<file path="src/rtl/chunk_accum_if.sv">
// rtl/chunk_accum_if.sv - issue/tree/result signal bundle for chunk_accum.
// master = issuer, tree and consumer side; slave = chunk_accum.
interface chunk_accum_if #(
  parameter int NBitsIn  = 16,
  parameter int NBitsOut = 24
);
  logic                       issue_valid_in;
  logic                       issue_last_in;
  logic                       issue_ready_out;
  logic signed [NBitsIn-1:0]  sum_in;
  logic signed [NBitsOut-1:0] out_data;
  logic                       out_sat;
  logic                       out_valid;
  logic                       out_ready_in;

  modport master (
    output issue_valid_in, issue_last_in, sum_in, out_ready_in,
    input  issue_ready_out, out_data, out_sat, out_valid
  );

  modport slave (
    input  issue_valid_in, issue_last_in, sum_in, out_ready_in,
    output issue_ready_out, out_data, out_sat, out_valid
  );
endinterface

</file>
<file path="src/rtl/chunk_accum.sv">
// rtl/chunk_accum.sv - saturating row accumulator behind the adder tree,
// with a valid/last delay line, result FIFO and credit backpressure.
module chunk_accum #(
  parameter int NBitsIn     = 16,
  parameter int NBitsOut    = 24,
  parameter int TreeLatency = 3,
  parameter int OutDepth    = 4
) (
  input  logic         clk_in,
  input  logic         rst_in,
  chunk_accum_if.slave bus
);
  localparam int PtrW = (OutDepth > 1) ? $clog2(OutDepth) : 1;
  localparam int CntW = $clog2(OutDepth + 1);
  localparam int CrW  = $clog2(OutDepth + TreeLatency + 1) + 1;
  localparam logic [PtrW-1:0] PtrLast = PtrW'(OutDepth - 1);
  localparam logic signed [NBitsOut:0] MaxV = {2'b00, {(NBitsOut-1){1'b1}}};
  localparam logic signed [NBitsOut:0] MinV = {2'b11, {(NBitsOut-1){1'b0}}};

  logic [TreeLatency-1:0]     dl_v;
  logic [TreeLatency-1:0]     dl_l;
  logic                       tap_v;
  logic                       tap_l;
  logic                       fire;

  logic signed [NBitsOut-1:0] acc;
  logic                       sticky;
  logic signed [NBitsOut:0]   acc_ext;
  logic signed [NBitsOut:0]   sum_ext;
  logic signed [NBitsOut:0]   nxt;
  logic signed [NBitsOut-1:0] clamped;
  logic                       sat;

  logic signed [NBitsOut-1:0] mem_data [OutDepth];
  logic                       mem_sat  [OutDepth];
  logic [PtrW-1:0]            wr_ptr;
  logic [PtrW-1:0]            rd_ptr;
  logic [CntW-1:0]            count;
  logic                       push;
  logic                       pop;

  logic [CrW-1:0]             inflight;
  logic [CrW-1:0]             credits;

  function automatic logic [PtrW-1:0] ptr_inc(input logic [PtrW-1:0] p);
    return (p == PtrLast) ? '0 : p + PtrW'(1);
  endfunction

  assign fire  = bus.issue_valid_in & bus.issue_ready_out;
  assign tap_v = dl_v[TreeLatency-1];
  assign tap_l = dl_l[TreeLatency-1];
  assign push  = tap_v & tap_l;
  assign pop   = (count != '0) & bus.out_ready_in;

  // Extra headroom bit lets the overflow test happen before truncation.
  assign acc_ext = {acc[NBitsOut-1], acc};
  assign sum_ext = {{(NBitsOut + 1 - NBitsIn){bus.sum_in[NBitsIn-1]}}, bus.sum_in};

  always_comb begin
    nxt     = acc_ext + sum_ext;
    clamped = nxt[NBitsOut-1:0];
    sat     = 1'b0;
    if (nxt > MaxV) begin
      clamped = MaxV[NBitsOut-1:0];
      sat     = 1'b1;
    end else if (nxt < MinV) begin
      clamped = MinV[NBitsOut-1:0];
      sat     = 1'b1;
    end
  end

  // Every last chunk still in the tree already owns a FIFO slot, including
  // the one at the tap that is being pushed this cycle.
  always_comb begin
    inflight = '0;
    for (int i = 0; i < TreeLatency; i++) begin
      inflight = inflight + CrW'(dl_l[i]);
    end
    credits = CrW'(OutDepth) - CrW'(count) - inflight;
  end

  assign bus.issue_ready_out = (credits != '0);
  assign bus.out_valid       = (count != '0);
  assign bus.out_data        = mem_data[rd_ptr];
  assign bus.out_sat         = mem_sat[rd_ptr];

  always_ff @(posedge clk_in) begin
    if (rst_in) begin
      dl_v   <= '0;
      dl_l   <= '0;
      acc    <= '0;
      sticky <= 1'b0;
    end else begin
      dl_v[0] <= fire;
      dl_l[0] <= fire & bus.issue_last_in;
      for (int i = 1; i < TreeLatency; i++) begin
        dl_v[i] <= dl_v[i-1];
        dl_l[i] <= dl_l[i-1];
      end
      if (tap_v) begin
        if (tap_l) begin
          acc    <= '0;
          sticky <= 1'b0;
        end else begin
          acc    <= clamped;
          sticky <= sticky | sat;
        end
      end
    end
  end

  always_ff @(posedge clk_in) begin
    if (rst_in) begin
      wr_ptr <= '0;
      rd_ptr <= '0;
      count  <= '0;
      for (int i = 0; i < OutDepth; i++) begin
        mem_data[i] <= '0;
        mem_sat[i]  <= 1'b0;
      end
    end else begin
      if (push) begin
        mem_data[wr_ptr] <= clamped;
        mem_sat[wr_ptr]  <= sticky | sat;
        wr_ptr           <= ptr_inc(wr_ptr);
      end
      if (pop) begin
        rd_ptr <= ptr_inc(rd_ptr);
      end
      count <= count + CntW'(push) - CntW'(pop);
    end
  end
endmodule

</file>
<file path="src/flat_wrapper.sv">
// flat-port wrapper written by rule: the top's interface ports become plain ports
module chunk_accum_flat 
#(
  parameter int NBitsIn     = 16,
  parameter int NBitsOut    = 24,
  parameter int TreeLatency = 3,
  parameter int OutDepth    = 4
)
  (clk_in, rst_in, bus_issue_valid_in, bus_issue_last_in, bus_sum_in, bus_out_ready_in, bus_issue_ready_out, bus_out_data, bus_out_sat, bus_out_valid);
  chunk_accum_if #(.NBitsIn(NBitsIn), .NBitsOut(NBitsOut)) bus_i ();
  input  logic clk_in;
  input  logic rst_in;
  input wire logic [$bits(bus_i.issue_valid_in)-1:0] bus_issue_valid_in;
  input wire logic [$bits(bus_i.issue_last_in)-1:0] bus_issue_last_in;
  input wire logic [$bits(bus_i.sum_in)-1:0] bus_sum_in;
  input wire logic [$bits(bus_i.out_ready_in)-1:0] bus_out_ready_in;
  output wire logic [$bits(bus_i.issue_ready_out)-1:0] bus_issue_ready_out;
  output wire logic [$bits(bus_i.out_data)-1:0] bus_out_data;
  output wire logic [$bits(bus_i.out_sat)-1:0] bus_out_sat;
  output wire logic [$bits(bus_i.out_valid)-1:0] bus_out_valid;
  assign bus_i.issue_valid_in = bus_issue_valid_in;
  assign bus_i.issue_last_in = bus_issue_last_in;
  assign bus_i.sum_in = bus_sum_in;
  assign bus_i.out_ready_in = bus_out_ready_in;
  assign bus_issue_ready_out = bus_i.issue_ready_out;
  assign bus_out_data = bus_i.out_data;
  assign bus_out_sat = bus_i.out_sat;
  assign bus_out_valid = bus_i.out_valid;
  chunk_accum #(.NBitsIn(NBitsIn), .NBitsOut(NBitsOut), .TreeLatency(TreeLatency), .OutDepth(OutDepth)) u_core (.clk_in(clk_in), .rst_in(rst_in), .bus(bus_i));
endmodule
</file>
<file path="config.mk">
export PLATFORM = ihp-sg13g2
export DESIGN_NAME = chunk_accum_flat
export DESIGN_NICKNAME = d
export VERILOG_FILES = /design/src/rtl/chunk_accum_if.sv /design/src/rtl/chunk_accum.sv /design/src/flat_wrapper.sv
export SDC_FILE = /design/constraint.sdc
export NUM_CORES = 1
export LEC_CHECK = 0
export BUFFER_PORTS_ARGS = -buffer_cell sg13g2_buf_4
export CAP_MARGIN = 20
export CORE_MARGIN = 20
export CORE_UTILIZATION = 50
export DETAILED_ROUTE_END_ITERATION = 6
export PLACE_DENSITY_LB_ADDON = 0.12
export SETUP_SLACK_MARGIN = 0.15
export SYNTH_ARGS = -nofsm -noshare
export SYNTH_HDL_FRONTEND = slang
export SYNTH_SLANG_ARGS = --single-unit
</file>
<file path="constraint.sdc">
create_clock -name clk_in -period 3.05 [get_ports clk_in]
set_input_delay 0.305 -clock clk_in [delete_from_list [all_inputs] [get_ports clk_in]]
set_output_delay 0.305 -clock clk_in [all_outputs]
set_load 0.05 [all_outputs]
</file>
==> impl_metrics.toml <==
[min_path]
min-delay-path-class = "input port to flop"
min_to = "u_core.dl_l[0]$_SDFF_PP0_"
hold_path_depth = 2
hold_path_startpoint = "bus_issue_last_in"

[route]
drcViolationCount = 0
metal3_length_um = 13000
wire_per_inst_um = 25.9
detailroute.via_count = 6440
detail_route.iter0.violations = 254
drt_first_pass_iters = 4
dr_wl_metal4_um = 660
wirelength_metal2_um = 14200
antenna_violation_net_count_after_detailed_routing = 0
wirelength_um = 27800
vias_per_cell = 5.99

[setup_path]
critical_path_required_ns = 3.29
ws_path_type = "flop to flop"
worst-r2r-setup-slack_ns = 0.70
worstPathArrival_ns = 2.59
crit_path_start_kind = "flop"
ff_to_ff_start = "u_core.acc[1]$_SDFFE_PP0P_"
critical_path.startpoint = "u_core.acc[1]$_SDFFE_PP0P_"
crit_path_end_kind = "flop"
timing.reg2reg.worst_path_depth = 12
crit_fanout = 8
crit-reg2reg-capture = "u_core.acc[6]$_SDFFE_PP0P_"

[final_layout]
most-common-layout-cells = "140 x sg13g2_dfrbpq_1, 140 x sg13g2_tiehi, 112 x sg13g2_o21ai_1"
multi_input_comb_area_um2 = 6600
area_growth_pct = 20.3
layout.core_utilization = 0.614
n_antenna_cell = 0
fillerInstances = 1463
final_design_area_no_fill_um2 = 17300
seqCellArea_um2 = 6860
final_cells = 1076
finish.net_count = 1087
drive_gt1_frac = 0.106

[grt]
largest_net_degree_at_the_start_of_global_routing = 17
grt_antenna_before_repair = 0
grt_first_pass_wirelength_um = 44100
gr-total-overflow = 0
global_route.usage.total = 0.0857
grt_pass1_vias = 6680

[outcome]
violations_in_the_final_reports = "fanout limit"
outcome = "complete, but fails checks"

[placement]
count_of_placed_standard_cells_including_taps = 1015
placement.setup.worst_slack_ns = 0.574
finalWeightedCongestion = 0.510
post_dp_cell_area_um2 = 15700
dpl.hpwl_um = 21400
buffer_ports.inserted = 47

[die]
design.core.area_um2 = 28200
chipHeight_um = 210
nWellTaps = 0
floorplan.rows = 44
io_pins = 48
die-width_um = 210
floorplan.die_area_um2 = 44000
initial_utilization = 0.511

[run]
drv.max_cap_violation_count = 0

[timing]
finalClockSkew_ns = 0.0115
setup_viols_final = 0
final_max_slew_viol_count = 0
fanout_violations = 1
tightest_slew_ns = 0.440
period_needed_ns = 2.35
worst_slack_ns = 0.698
final_hold_viol_count = 0
setup_tns_ns = 0
slew-limit-headroom = 0.825
timing.fmax_mhz = 425
rsz_0062_raised_after_global_routing = "no"
holdWs_ns = 0.0879
fin_crit_sh = 0.771

[synth]
dominantRegCellSynth = "sg13g2_dfrbpq_1"
synth_cell_types = 34
synth.ff_latch_count = 140
avg_synthesized_cell_area_um2 = 16.9
mappedNetlistArea_um2 = 14400
synthDominantAreaCellType = "sg13g2_dfrbpq_1"
synth_top_area_share = 0.477
synth.top_cells.by_area = "sg13g2_dfrbpq_1 48%, sg13g2_o21ai_1 7.1%, sg13g2_mux4_1 6.9%, sg13g2_nand2_1 4.7%, sg13g2_nand3_1 3.2%"
syn_inst = 852
yosys_warnings = 1
synth.yosys.seq_area_share = 0.477

[clock_network]
cts_num_sinks = 140
cts-resized-gates = 0
htree_num_levels = 5
clk_path_buf_depth = 3
postCtsSetupRepairBufs = 0
tritoncts = "built"
tritoncts.num_buffers = 49
worst_skew_pair.late_latency_ns = 0.37
cts.clk_slew.worst_paths_ns = 0.03
ctsRootBufferMaster = "sg13g2_buf_8"
cts_hold_buf = 0

[power]
vdd_ir_drop_max_uv = 8270
power.density_cell_area_nw_per_um2 = 287
power_consumption_mw = 4.97
total_leakage_power_nw = 782
[state kept, by name, indices dropped and copies added (netlist names), named ones only]
name and count:
u_core.rd_ptr 2, u_core.wr_ptr 2, u_core.count 3, u_core.acc 24, u_core.mem_data 96, u_core.dl_v 3, u_core.dl_l 3, u_core.sticky 1
u_core.mem_sat 4
[area by class of cell]
cell class	instances	share of cell area
sequential	140	0.396
multi-input combinational	602	0.381
clock buffer	49	0.0869
timing repair buffer	108	0.0651
tie	140	0.0587
inverter	25	0.00786
clock inverter	12	0.00377
[worst max-delay path, cell delays in order (launching register included)]
cell             delay (ns)
sg13g2_dfrbpq_1        0.22
sg13g2_a22oi_1         0.10
sg13g2_o21ai_1         0.23
sg13g2_a21o_1          0.25
sg13g2_a21o_2          0.17
sg13g2_a221oi_1        0.13
sg13g2_nor2_2          0.14
sg13g2_and4_1          0.27
sg13g2_buf_1           0.22
sg13g2_buf_2           0.20
sg13g2_a21oi_2         0.10
sg13g2_nand2b_1        0.12
sg13g2_a21oi_1         0.08
[kinds of logic after synthesis]
logic type | share of synthesized area
AND/OR/NAND/NOR | 0.182
AO/OA/AOI/OAI | 0.157
flip-flops | 0.477
buffers and inverters | 0.0642
XOR/XNOR | 0.0393
multiplexers | 0.0804
other | 0.000504
[Yosys cell counts (11+ instances only)]
cell	number
sg13g2_a21o_1	15
sg13g2_a21oi_1	42
sg13g2_a21oi_2	13
sg13g2_a221oi_1	12
sg13g2_a22oi_1	27
sg13g2_and2_1	15
sg13g2_and3_1	11
sg13g2_buf_1	61
sg13g2_dfrbpq_1	140
sg13g2_inv_1	25
sg13g2_mux4_1	26
sg13g2_nand2_1	94
sg13g2_nand2b_1	16
sg13g2_nand3_1	51
sg13g2_nor2_1	50
sg13g2_nor2b_1	23
sg13g2_nor3_1	11
sg13g2_o21ai_1	112
sg13g2_or2_1	14
sg13g2_xnor2_1	25
sg13g2_xor2_1	14
[layer usage]
layer,vias up,global-route usage,share of wire
Metal5,-,0,0
Metal4,0,0,0.024
Metal3,101,0.144,0.47
Metal2,2930,0.205,0.51
Metal1,3409,-,-
[worst max-delay path by stage]
stage	end	slack, ns	depth (start not counted)
6_report	u_core.acc[6]$_SDFFE_PP0P_	0.70	12
3_5_place_dp	u_core.acc[4]$_SDFFE_PP0P_	0.57	13
2_1_floorplan	u_core.mem_data[1][22]$_SDFFCE_PN0P_	1.13	13
5_1_grt	u_core.acc[6]$_SDFFE_PP0P_	0.46	12
4_1_cts	u_core.acc[9]$_SDFFE_PP0P_	0.71	12
3_3_place_gp	u_core.acc[6]$_SDFFE_PP0P_	0.62	13
[where the power goes]
part	switching [mW]	internal (mW)
logic	0.147	0.0767
clock network	0.661	1.56
registers	0.0109	2.51
Power figures use the tool's default switching activity.
